===== config.mk =====
export PLATFORM = asap7
export DESIGN_NAME = imm_gen_pipe
export DESIGN_NICKNAME = d
export VERILOG_FILES = /design/src/rtl/imm_pkg.sv /design/src/rtl/imm_decode.sv /design/src/rtl/imm_gen_pipe.sv
export SDC_FILE = /design/constraint.sdc
export NUM_CORES = 1
export LEC_CHECK = 0
export ABC_AREA = 0
export BUFFER_PORTS_ARGS = -buffer_cell BUFx4_ASAP7_75t_R
export CORE_MARGIN = 1.5
export CORE_UTILIZATION = 50
export CORNER = BC
export CTS_CLUSTER_DIAMETER = 25
export CTS_CLUSTER_SIZE = 12
export DETAILED_ROUTE_END_ITERATION = 8
export GPL_TIMING_DRIVEN = 0
export HOLD_SLACK_MARGIN = 8.0
export MAX_ROUTING_LAYER = M5
export PLACE_DENSITY_LB_ADDON = 0.25
export SYNTH_ARGS = -nofsm -noshare
export SYNTH_HDL_FRONTEND = slang
export SYNTH_SLANG_ARGS = --single-unit

===== constraint.sdc =====
# times in ps, capacitances in fF
create_clock -name clk_i -period 420 [get_ports clk_i]
set_input_delay 0 -clock clk_i [delete_from_list [all_inputs] [get_ports clk_i]]
set_output_delay 0 -clock clk_i [all_outputs]
set_load 3 [all_outputs]

===== src/rtl/imm_pkg.sv =====
// Shared definitions for the immediate generator: format codes and RV32I major opcodes.
package imm_pkg;

  typedef enum logic [2:0] {
    FMT_NONE = 3'd0,
    FMT_I    = 3'd1,
    FMT_S    = 3'd2,
    FMT_B    = 3'd3,
    FMT_U    = 3'd4,
    FMT_J    = 3'd5,
    FMT_Z    = 3'd6
  } fmt_e;

  localparam logic [6:0] OPC_LOAD   = 7'b0000011;
  localparam logic [6:0] OPC_OP_IMM = 7'b0010011;
  localparam logic [6:0] OPC_JALR   = 7'b1100111;
  localparam logic [6:0] OPC_FENCE  = 7'b0001111;
  localparam logic [6:0] OPC_SYSTEM = 7'b1110011;
  localparam logic [6:0] OPC_STORE  = 7'b0100011;
  localparam logic [6:0] OPC_BRANCH = 7'b1100011;
  localparam logic [6:0] OPC_LUI    = 7'b0110111;
  localparam logic [6:0] OPC_AUIPC  = 7'b0010111;
  localparam logic [6:0] OPC_JAL    = 7'b1101111;
  localparam logic [6:0] OPC_OP     = 7'b0110011;

endpackage


===== src/rtl/imm_decode.sv =====
// Combinational RV32I immediate decoder, sign-extended to XLEN.
// Optional macro IMM_ZEXT_CSR_EN: CSR*I instructions yield the zero-extended uimm as FMT_Z.
module imm_decode
  import imm_pkg::*;
#(
  parameter int XLEN = 32
) (
  input  logic [31:0]     inst,
  output logic [XLEN-1:0] imm,
  output logic [2:0]      fmt,
  output logic            illegal
);

  logic signed [31:0] imm32;

  always_comb begin
    imm32   = '0;
    fmt     = FMT_NONE;
    illegal = 1'b0;
    case (inst[6:0])
      OPC_LOAD, OPC_OP_IMM, OPC_JALR, OPC_FENCE: begin
        imm32 = {{20{inst[31]}}, inst[31:20]};
        fmt   = FMT_I;
      end
      OPC_SYSTEM: begin
`ifdef IMM_ZEXT_CSR_EN
        if (inst[14]) begin
          imm32 = {27'd0, inst[19:15]};
          fmt   = FMT_Z;
        end else begin
          imm32 = {{20{inst[31]}}, inst[31:20]};
          fmt   = FMT_I;
        end
`else
        imm32 = {{20{inst[31]}}, inst[31:20]};
        fmt   = FMT_I;
`endif
      end
      OPC_STORE: begin
        imm32 = {{20{inst[31]}}, inst[31:25], inst[11:7]};
        fmt   = FMT_S;
      end
      OPC_BRANCH: begin
        imm32 = {{20{inst[31]}}, inst[7], inst[30:25], inst[11:8], 1'b0};
        fmt   = FMT_B;
      end
      OPC_LUI, OPC_AUIPC: begin
        imm32 = {inst[31:12], 12'd0};
        fmt   = FMT_U;
      end
      OPC_JAL: begin
        imm32 = {{12{inst[31]}}, inst[19:12], inst[20], inst[30:21], 1'b0};
        fmt   = FMT_J;
      end
      OPC_OP: ;
      default: illegal = 1'b1;
    endcase
  end

  // FMT_Z keeps bit 31 clear, so a single signed widening covers every format.
  assign imm = XLEN'(imm32);

endmodule


===== src/rtl/imm_gen_pipe.sv =====
// Registered, handshaked immediate generator: decoder at the input, then a main
// output register M backed by a one-entry skid register K so in_ready_o is registered.
module imm_gen_pipe
  import imm_pkg::*;
#(
  parameter int XLEN  = 32,
  parameter int TAG_W = 5
) (
  input  logic             clk_i,
  input  logic             rst_i,
  input  logic             flush_i,
  input  logic             in_valid_i,
  output logic             in_ready_o,
  input  logic [31:0]      inst_i,
  input  logic [TAG_W-1:0] tag_i,
  output logic             out_valid_o,
  input  logic             out_ready_i,
  output logic [XLEN-1:0]  imm_o,
  output logic [2:0]       fmt_o,
  output logic [TAG_W-1:0] tag_o,
  output logic             illegal_o
);

  logic [XLEN-1:0]  dec_imm;
  logic [2:0]       dec_fmt;
  logic             dec_ill;

  logic             m_valid_reg, k_valid_reg;
  logic [XLEN-1:0]  m_imm_reg, k_imm_reg;
  logic [2:0]       m_fmt_reg, k_fmt_reg;
  logic [TAG_W-1:0] m_tag_reg, k_tag_reg;
  logic             m_ill_reg, k_ill_reg;

  logic accept, m_fire;

  imm_decode #(.XLEN(XLEN)) u_decode (
    .inst    (inst_i),
    .imm     (dec_imm),
    .fmt     (dec_fmt),
    .illegal (dec_ill)
  );

  assign in_ready_o = !k_valid_reg && !rst_i;
  assign accept     = in_valid_i && in_ready_o;
  assign m_fire     = m_valid_reg && out_ready_i;

  always_ff @(posedge clk_i or posedge rst_i) begin
    if (rst_i) begin
      m_valid_reg <= 1'b0;
      m_imm_reg   <= '0;
      m_fmt_reg   <= FMT_NONE;
      m_tag_reg   <= '0;
      m_ill_reg   <= 1'b0;
      k_valid_reg <= 1'b0;
      k_imm_reg   <= '0;
      k_fmt_reg   <= FMT_NONE;
      k_tag_reg   <= '0;
      k_ill_reg   <= 1'b0;
    end else if (flush_i) begin
      m_valid_reg <= 1'b0;
      k_valid_reg <= 1'b0;
    end else if (!m_valid_reg || m_fire) begin
      // K is always older than a new input; accept cannot coincide with a full K.
      if (k_valid_reg) begin
        m_valid_reg <= 1'b1;
        m_imm_reg   <= k_imm_reg;
        m_fmt_reg   <= k_fmt_reg;
        m_tag_reg   <= k_tag_reg;
        m_ill_reg   <= k_ill_reg;
        k_valid_reg <= 1'b0;
      end else if (accept) begin
        m_valid_reg <= 1'b1;
        m_imm_reg   <= dec_imm;
        m_fmt_reg   <= dec_fmt;
        m_tag_reg   <= tag_i;
        m_ill_reg   <= dec_ill;
      end else begin
        m_valid_reg <= 1'b0;
      end
    end else if (accept) begin
      k_valid_reg <= 1'b1;
      k_imm_reg   <= dec_imm;
      k_fmt_reg   <= dec_fmt;
      k_tag_reg   <= tag_i;
      k_ill_reg   <= dec_ill;
    end
  end

  assign out_valid_o = m_valid_reg;
  assign imm_o       = m_imm_reg;
  assign fmt_o       = m_fmt_reg;
  assign tag_o       = m_tag_reg;
  assign illegal_o   = m_ill_reg;

endmodule


==> results.cfg, run 1 <==
[floorplanning]
die_h_um = 14.7
core_area_um2 = 132
io_pins = 85
dieArea_um2 = 216
row_count = 42
die_w_um = 14.7
initial_core_util_pct = 51.7

[synth]
synth_area_um2 = 68.4
synth_seq_cells = 84
ys.warnings.count = 1
ys_types = 31
syn_area_per_cell_um2 = 0.141
synth.yosys.seq_area_share_pct = 46.5
netlist_instances = 484

[placement]
dp_hpwl_um = 1210
dp.cells = 734
portBuffers = 81
gp_congestion = 0.584

[worst_setup_path]
cp-end-kind = flop
cp-start-kind = flop
crit_path_max_fanout = 10
cp.required_ps = 457
path_class = flop to flop
critPathArrivalTime_ps = 274

[cts]
cts.sinks = 84
postCtsResizedCells = 0
cts_buffers = 9
clk_pin_slew_ps = 21
cts_tree = done
htree_levels = 3
ctsRootBufferMaster = BUFx4
clk_path_buf_depth = 2
clk_latency_ps = 49

[power]
powerDensity_nw_per_um2 = 8950
power_switching_uw = 279
ir_drop_uv = 3480
pwr-share-comb_pct = 34.6
p_clk_share_pct = 21.8
p_int_uw = 568
p_leak_nw = 49.4
finalPower_uw = 846
swShare_pct = 32.9
sequentialPowerShare_pct = 43.6

[layout]
final_common_cell = BUFx2
area_delta_synth_final_pct = 38.1
drive_above_1_share_pct = 45.4
final_cell_mix = BUFx2 (159), BUFx4 (90), DFFASRHQNx1 (84), TIEHIx1 (84), INVx1 (75)
nets = 833
insertedDiodeCount = 0
stdcell_count = 880

[sta]
fin_crit_ps = 237
skew_ps = 2.87
timing.final.crit_share_pct = 56.4
finalSetupViolCount = 0
slew_headroom_pct = 83.6
max_freq_mhz = 4220
slew_violations = 0
hold_viol = 0
setup_tns_ps = 0
rsz0062_at_grt = no
worstMarginPinSlew_ps = 52.5

[global_route]
grt_max_degree = 43
grt_overflow_total = 0
grtUsageTotal_pct = 13.5
grt_pass1_wl_um = 2830
grt_pass1_vias = 5557

[detailed_routing]
wl_m4_um = 207
initialDrtViolationCount = 93
first_pass_iters = 4
routedWlPerCell_um = 2.03
num_vias = 5965
viasPerCell = 6.78
wl_m3_um = 909
antenna_left = 0
wl_um = 1780
dr.max_layer_used = M5
drt-m2-wl_um = 571
drcViolationCount = 0

[outcome]
status = complete, no violations

[flow_run]
cap_viol_max_count = 0

[min_path]
hold_path.class = primary input to flop
-- final cells by class --
| type | count | area (um2) |
|---|---|---|
| well taps | 84 | 2.45 |
| clock buffers | 11 | 1.17 |
| plain buffers | 38 | 3.24 |
| inverters | 76 | 3.34 |
| flip-flops and latches | 84 | 31.8 |
| fillers | 663 | 37.8 |
| tie cells | 84 | 3.67 |
| multi-input cells | 285 | 30.0 |
| clock inverters | 5 | 0.423 |
| repair buffers | 213 | 18.4 |
-- worst max-delay path, stage by stage (launching register included) --
cell,delay (ps)
DFFASRHQNx1,61
OA21x2,28
OR3x1,22
BUFx2,24
BUFx2,28
BUFx2,29
AOI221x1,14
BUFx2,15
-- stage by stage --
step                hold WS (ps)  util [%]  cell area [um2]  setup slack, ps
detailed placement          12.9      63.1             83.4              203
global route                8.50      71.5             94.5              180
global placement            12.6      62.6             82.8             37.1
finish                      11.4      71.5             94.5              183
CTS                         8.17      71.4             94.4              189
floorplan                   4.88         -             72.1              104
-- power groups by stage --
stage | logic, mW | clock network [mW] | registers (mW)
finish | 0.292 | 0.185 | 0.369
global route | 0.305 | 0.195 | 0.372
CTS | 0.291 | 0.187 | 0.369
detailed placement | 0.254 | 0 | 0.376
global placement | 0.249 | 0 | 0.377
floorplan | 0.168 | 0 | 0.373
-- final timing paths --
check                       startpoint             to  slack [ps]  depth (start not counted)
setup / recovery           k_valid_reg      imm_o[14]         183                          7
setup reg to reg           k_valid_reg      imm_o[14]         183                          7
max in group asynchronous        rst_i      imm_o[29]         350                          8
hold / removal              inst_i[14]      imm_o[14]          11                          6
min in group asynchronous        rst_i  k_imm_reg[16]          23                          7
hold reg to reg               fmt_o[1]       fmt_o[1]          42                          1
-- cell usage after synthesis (all sizes together) --
cell type | instances | area [um2]
AOI22 | 8 | 1.17
AND5 | 2 | 0.233
OA211 | 33 | 3.85
DFFASRHQN | 84 | 31.8
AOI221 | 8 | 1.63
OA22 | 15 | 2.19
NOR2 | 12 | 1.11
OR2 | 1 | 0.0875
INV | 76 | 3.32
OA21 | 26 | 2.65
NAND2 | 37 | 3.30
OA31 | 2 | 0.437
OR4 | 5 | 0.510
AND3 | 17 | 1.49
AND2 | 14 | 1.22
TIEHI | 1 | 0.0437
AO21 | 47 | 4.11
AO22 | 1 | 0.131
XOR2 | 1 | 0.175
OR3 | 30 | 2.62
BUF | 38 | 3.24
NOR3 | 1 | 0.160
AOI21 | 19 | 2.22
AO221 | 2 | 0.292
AND4 | 4 | 0.408
-- repair_timing --
action	4_1_cts	5_1_grt
hold buffers	129	1
hold endpoints to repair	121	1
setup buffers	0	0
-- logic make-up (layout without fill, tap and decap cells) --
family                    count (synthesis)  in the layout  share of synthesized area [%]
AOI/OAI and AO/OA                       161            161                           27.3
xor gates and xnor gates                  1              1                          0.256
buffers and inverters                   114            343                           9.59
DFF                                      84             84                           46.5
other                                     1             84                         0.0639
and+or+nand+nor                         123            123                           16.3
-- per-layer routing --
metal	up-vias	track usage, %
M7	-	-
M6	0	-
M5	0	4.13
M4	73	2.19
M3	522	21.6
M2	3189	22.4
M1	2181	-
Power figures use the tool's default switching activity.
==> run 2, diff against run 1 <==
- clock period: 420 -> 190 ps (I/O delays scaled with it)
==> results.cfg, run 2 (synthesis gave the netlist of run 1 again) <==
[worst_setup_path]
cp-start-kind = flop
r2r-end = k_tag_reg[3]
reg2reg_slack_ps = 1
slowest_delay_ps = 51
path_buf_inv = 2
r2r-start = out_valid_o
worst_path_max_delay_cell = DFFASRHQNx1
reg2regPathDepth = 6
crit_chain = OR3x1 > OR4x1 > BUFx3 > BUFx4f > NAND2x1 > OA21x2
critPathArrivalTime_ps = 225
path_class = flop to flop
cp.required_ps = 226
crit_family = simple AND/OR/NAND/NOR gates
cp-end-kind = flop
crit_path_max_fanout = 10

[cts]
htree_levels = 3
ctsRootBufferMaster = BUFx4
cts.sinks = 84
clk_pin_slew_ps = 18
clk_path_buf_depth = 2
cts_buffers = 9
cts_tree = done
clk_latency_ps = 48

[global_route]
grt_overflow_total = 0
grtUsageTotal_pct = 13.1
grt_pass1_vias = 5515
grt_pass1_wl_um = 2740
grt_max_degree = 65

[sta]
whs_ps = 9.50
fin_crit_ps = 189
worstMarginPinSlew_ps = 226
hold_viol = 0
fin_ws_ps = 1.01
slew_headroom_pct = 29.4
skew_ps = 2.62
max_freq_mhz = 5290
slew_violations = 0
finalSetupViolCount = 0
setup_tns_ps = 0
timing.final.crit_share_pct = 99.5

[detailed_routing]
initialDrtViolationCount = 135
routedWlPerCell_um = 2.02
viasPerCell = 6.74
num_vias = 5804
wl_um = 1740
drcViolationCount = 0
first_pass_iters = 3
antenna_left = 0

[power]
powerDensity_nw_per_um2 = 19800
p_leak_nw = 49.5
ir_drop_uv = 8070
finalPower_mw = 1.85

[min_path]
hold_path.class = primary input to flop
hold_end = k_imm_reg[12]
holdPathStages = 6
min_from = inst_i[12]

[floorplanning]
row_count = 42
die_w_um = 14.7
die_h_um = 14.7
dieArea_um2 = 216
io_pins = 85
initial_core_util_pct = 51.7
core_area_um2 = 132

[layout]
insertedDiodeCount = 0
multi_input_area_um2 = 30.0
final_common_cell = BUFx2
n_fill_cell = 665
drive_above_1_share_pct = 44.0
seq_area_um2 = 31.8
nets = 814
final_util_pct = 70.7
final_cell_mix = BUFx2 (127), BUFx4 (90), DFFASRHQNx1 (84), TIEHIx1 (84), INVx1 (75)
area_delta_synth_final_pct = 36.6

[placement]
portBuffers = 81
gp_congestion = 0.602
dp_hpwl_um = 1180
pre_cts_ws_ps = -40.4

[flow_run]
cap_viol_max_count = 0

[outcome]
status = complete, no violations
run 2: changes by cell type in the layout (fill, tap and decap cells not counted), sizes merged:
| cell | before | now |
|---|---|---|
| BUF | 262 | 245 |
| INV | 81 | 79 |
run 2: worst reg2reg max path, stage delays in order (launching register included):
cell and delay, ps:
DFFASRHQNx1 51, OR3x1 27, OR4x1 27, BUFx3 19
BUFx4f 21, NAND2x1 14, OA21x2 17
run 2: timing repair:
action | CTS | global route
gates cloned | 1 | 0
setup buffers | 2 | 1
hold buffers | 106 | 3
pin swaps | 1 | 1
endpoints found under the hold margin | 142 | 2
gates resized for setup | 8 | 14
endpoints found under the setup margin | 54 | 39
run 2: cell type report:
class,count,share of cell area (%)
Sequential cell,84,34.1
Multi-Input combinational cell,285,32.1
Timing Repair Buffer,194,17.8
Buffer,38,4.06
Tie cell,84,3.93
Inverter,76,3.59
Tap cell,84,2.62
Clock buffer,13,1.58
Clock inverter,3,0.250
run 2: through the flow:
stage	cells	cell area, um2
finish	861	93.5
detailed placement	732	82.9
floorplan	567	72.2
CTS	857	92.8
global placement	732	82.9
global route	861	93.5
run 2: worst max path at each step:
| stage | slack [ps] | cells after the start | from | endpoint |
|---|---|---|---|---|
| 2_1_floorplan | -1 | 6 | k_valid_reg | imm_o[0] |
| 3_3_place_gp | -38 | 6 | rst_i | k_imm_reg[4] |
| 3_5_place_dp | -40 | 6 | rst_i | k_imm_reg[4] |
| 4_1_cts | 0.5 | 6 | k_valid_reg | imm_o[1] |
| 5_1_grt | -0.8 | 6 | out_valid_o | k_tag_reg[3] |
| 6_report | 1 | 6 | out_valid_o | k_tag_reg[3] |
run 2: layer usage:
metal / vias up / GRT usage, % / wire [um]
M1: 2142 / - / -
M2: 3119 / 21.3 / 570
M3: 467 / 21.1 / 882
M4: 76 / 2.08 / 185
M5: 0 / 4.38 / 99
M6: 0 / - / 0
M7: - / - / 0
run 2: power by group:
part / total (mW) / switching [mW] / internal (mW)
Clock: 0.427 / 0.233 / 0.194
Sequential: 0.816 / 0.0795 / 0.737
Combinational: 0.608 / 0.275 / 0.333
Total: 1.85 / 0.587 / 1.26
==> run 3, diff against run 2 <==
- SETUP_SLACK_MARGIN: default -> 30.0
==> results.cfg, run 3 (synthesis gave the netlist of run 1 again) <==
[layout]
nets = 823
stdcell_area_um2 = 96.8
drive_above_1_share_pct = 45.0
insertedDiodeCount = 0
area_delta_synth_final_pct = 41.4
final_cell_mix = BUFx2 (113), BUFx4 (90), DFFASRHQNx1 (84), TIEHIx1 (84), INVx1 (75)
final_common_cell = BUFx2
n_fill_cell = 637

[sta]
max_freq_mhz = 5340
fin_ws_ps = 2.86
timing.final.crit_share_pct = 98.5
slew_violations = 0
finalSetupViolCount = 0
slew_headroom_pct = 58.1
fin_crit_ps = 187
rsz0062_at_grt = yes
worstMarginPinSlew_ps = 134
skew_ps = 3.21
hold_viol = 0

[worst_setup_path]
reg2reg_slack_ps = 3
setup.worst_path.end = k_imm_reg[26]
worst_path_max_delay_cell = DFFASRHQNx1
reg2regPathDepth = 6
cp-start-kind = flop
critPathArrivalTime_ps = 222
crit_chain = BUFx3 > BUFx3 > AND2x2 > AND4x2 > BUFx3 > OA22x2
r2r-start = k_valid_reg
cp.required_ps = 225
slowest_delay_ps = 49
crit_path_max_fanout = 10
path_class = flop to flop
crit_path_frequent_cell = BUFx3
cp-end-kind = flop
r2r-end = k_imm_reg[26]
crit_start = k_valid_reg

[placement]
portBuffers = 81
gp_congestion = 0.591
dpl_cell_area_um2 = 83.6
dp_hpwl_um = 1150
pre_cts_ws_ps = -7.83

[power]
p_leak_nw = 55.8
ir_drop_uv = 6990
finalPower_mw = 1.90
powerDensity_nw_per_um2 = 19600

[global_route]
grt_pass1_wl_um = 2750
grtUsageTotal_pct = 13.0
grt_max_degree = 85
grt_overflow_total = 0
grt_pass1_vias = 5452

[cts]
clk_latency_ps = 48
ctsRootBufferMaster = BUFx4
clk_pin_slew_ps = 18
cts.sinks = 84
cts_tree = done
clk_path_buf_depth = 2
htree_levels = 3
cts_buffers = 9

[floorplanning]
io_pins = 85
core_area_um2 = 132
initial_core_util_pct = 51.7
die_w_um = 14.7
dieArea_um2 = 216
die_h_um = 14.7
row_count = 42

[detailed_routing]
drt-m2-wl_um = 611
wl_m3_um = 862
wl_m4_um = 218
antenna_left = 0
num_vias = 5871
initialDrtViolationCount = 76
first_pass_iters = 4
routedWlPerCell_um = 2.03
drcViolationCount = 0
wl_um = 1760
viasPerCell = 6.75

[flow_run]
cap_viol_max_count = 0

[outcome]
status = complete, no violations

[min_path]
hold_path.class = primary input to flop
[run 3: cell types whose count changed in the layout (fill, tap and decap cells not counted), sizes merged]
cell,delta
BUF,+12
INV,-3
[run 3: power breakdown]
group	switching [mW]	total, mW	internal [mW]
clock	0.221	0.460	0.239
combinational	0.279	0.624	0.345
sequential	0.0797	0.816	0.737
total	0.579	1.90	1.32
[run 3: per-layer routing]
| metal | track usage (%) | share of wire [%] | up-vias |
|---|---|---|---|
| M4 | 2.50 | 12 | 62 |
| M5 | 3.25 | 4.0 | 0 |
| M2 | 22.9 | 35 | 3133 |
| M6 | - | 0 | 0 |
| M1 | - | - | 2160 |
| M7 | - | 0 | - |
| M3 | 20.1 | 49 | 516 |
[run 3: through the flow]
stage	setup TNS, ps	cells	hold WS, ps	util, %
floorplan	0	567	4.57	-
global placement	-156	732	12.7	63.2
detailed placement	-198	732	13.1	63.2
CTS	0	865	8.09	72.4
global route	0	870	8.14	73.2
finish	0	870	9.57	73.2
[run 3: how the worst min path moves through the flow]
stage,cells after the start,slack [ps],from,endpoint
3_5_place_dp,2,13,flush_i,out_valid_o
3_3_place_gp,2,13,flush_i,out_valid_o
5_1_grt,6,8,inst_i[19],k_imm_reg[19]
6_report,6,10,inst_i[19],k_imm_reg[19]
2_1_floorplan,2,5,inst_i[12],k_imm_reg[12]
4_1_cts,6,8,flush_i,out_valid_o
[run 3: cell type report]
class / instances / area (um2) / share of cell area, %
flip-flops and latches: 84 / 31.8 / 32.9
multi-input cells: 285 / 30.3 / 31.3
repair buffers: 203 / 18.2 / 18.8
plain buffers: 38 / 5.12 / 5.29
tie cells: 84 / 3.67 / 3.80
inverters: 76 / 3.38 / 3.49
well taps: 84 / 2.45 / 2.53
clock buffers: 16 / 1.90 / 1.96
[run 3: critical path: cells and delay by family, from the launching register on]
kind	cells	cell delay (ps)
simple gates	2	49
flops	1	49
compound gates	1	20
buf+inv	3	52
[run 3: timing repair]
action | 4_1_cts | 5_1_grt
gates cloned | 4 | 2
pin swaps | 7 | 5
endpoints found under the hold margin | 164 | 5
endpoints found under the setup margin | 82 | 82
hold buffers | 99 | 1
setup buffers | 14 | 2
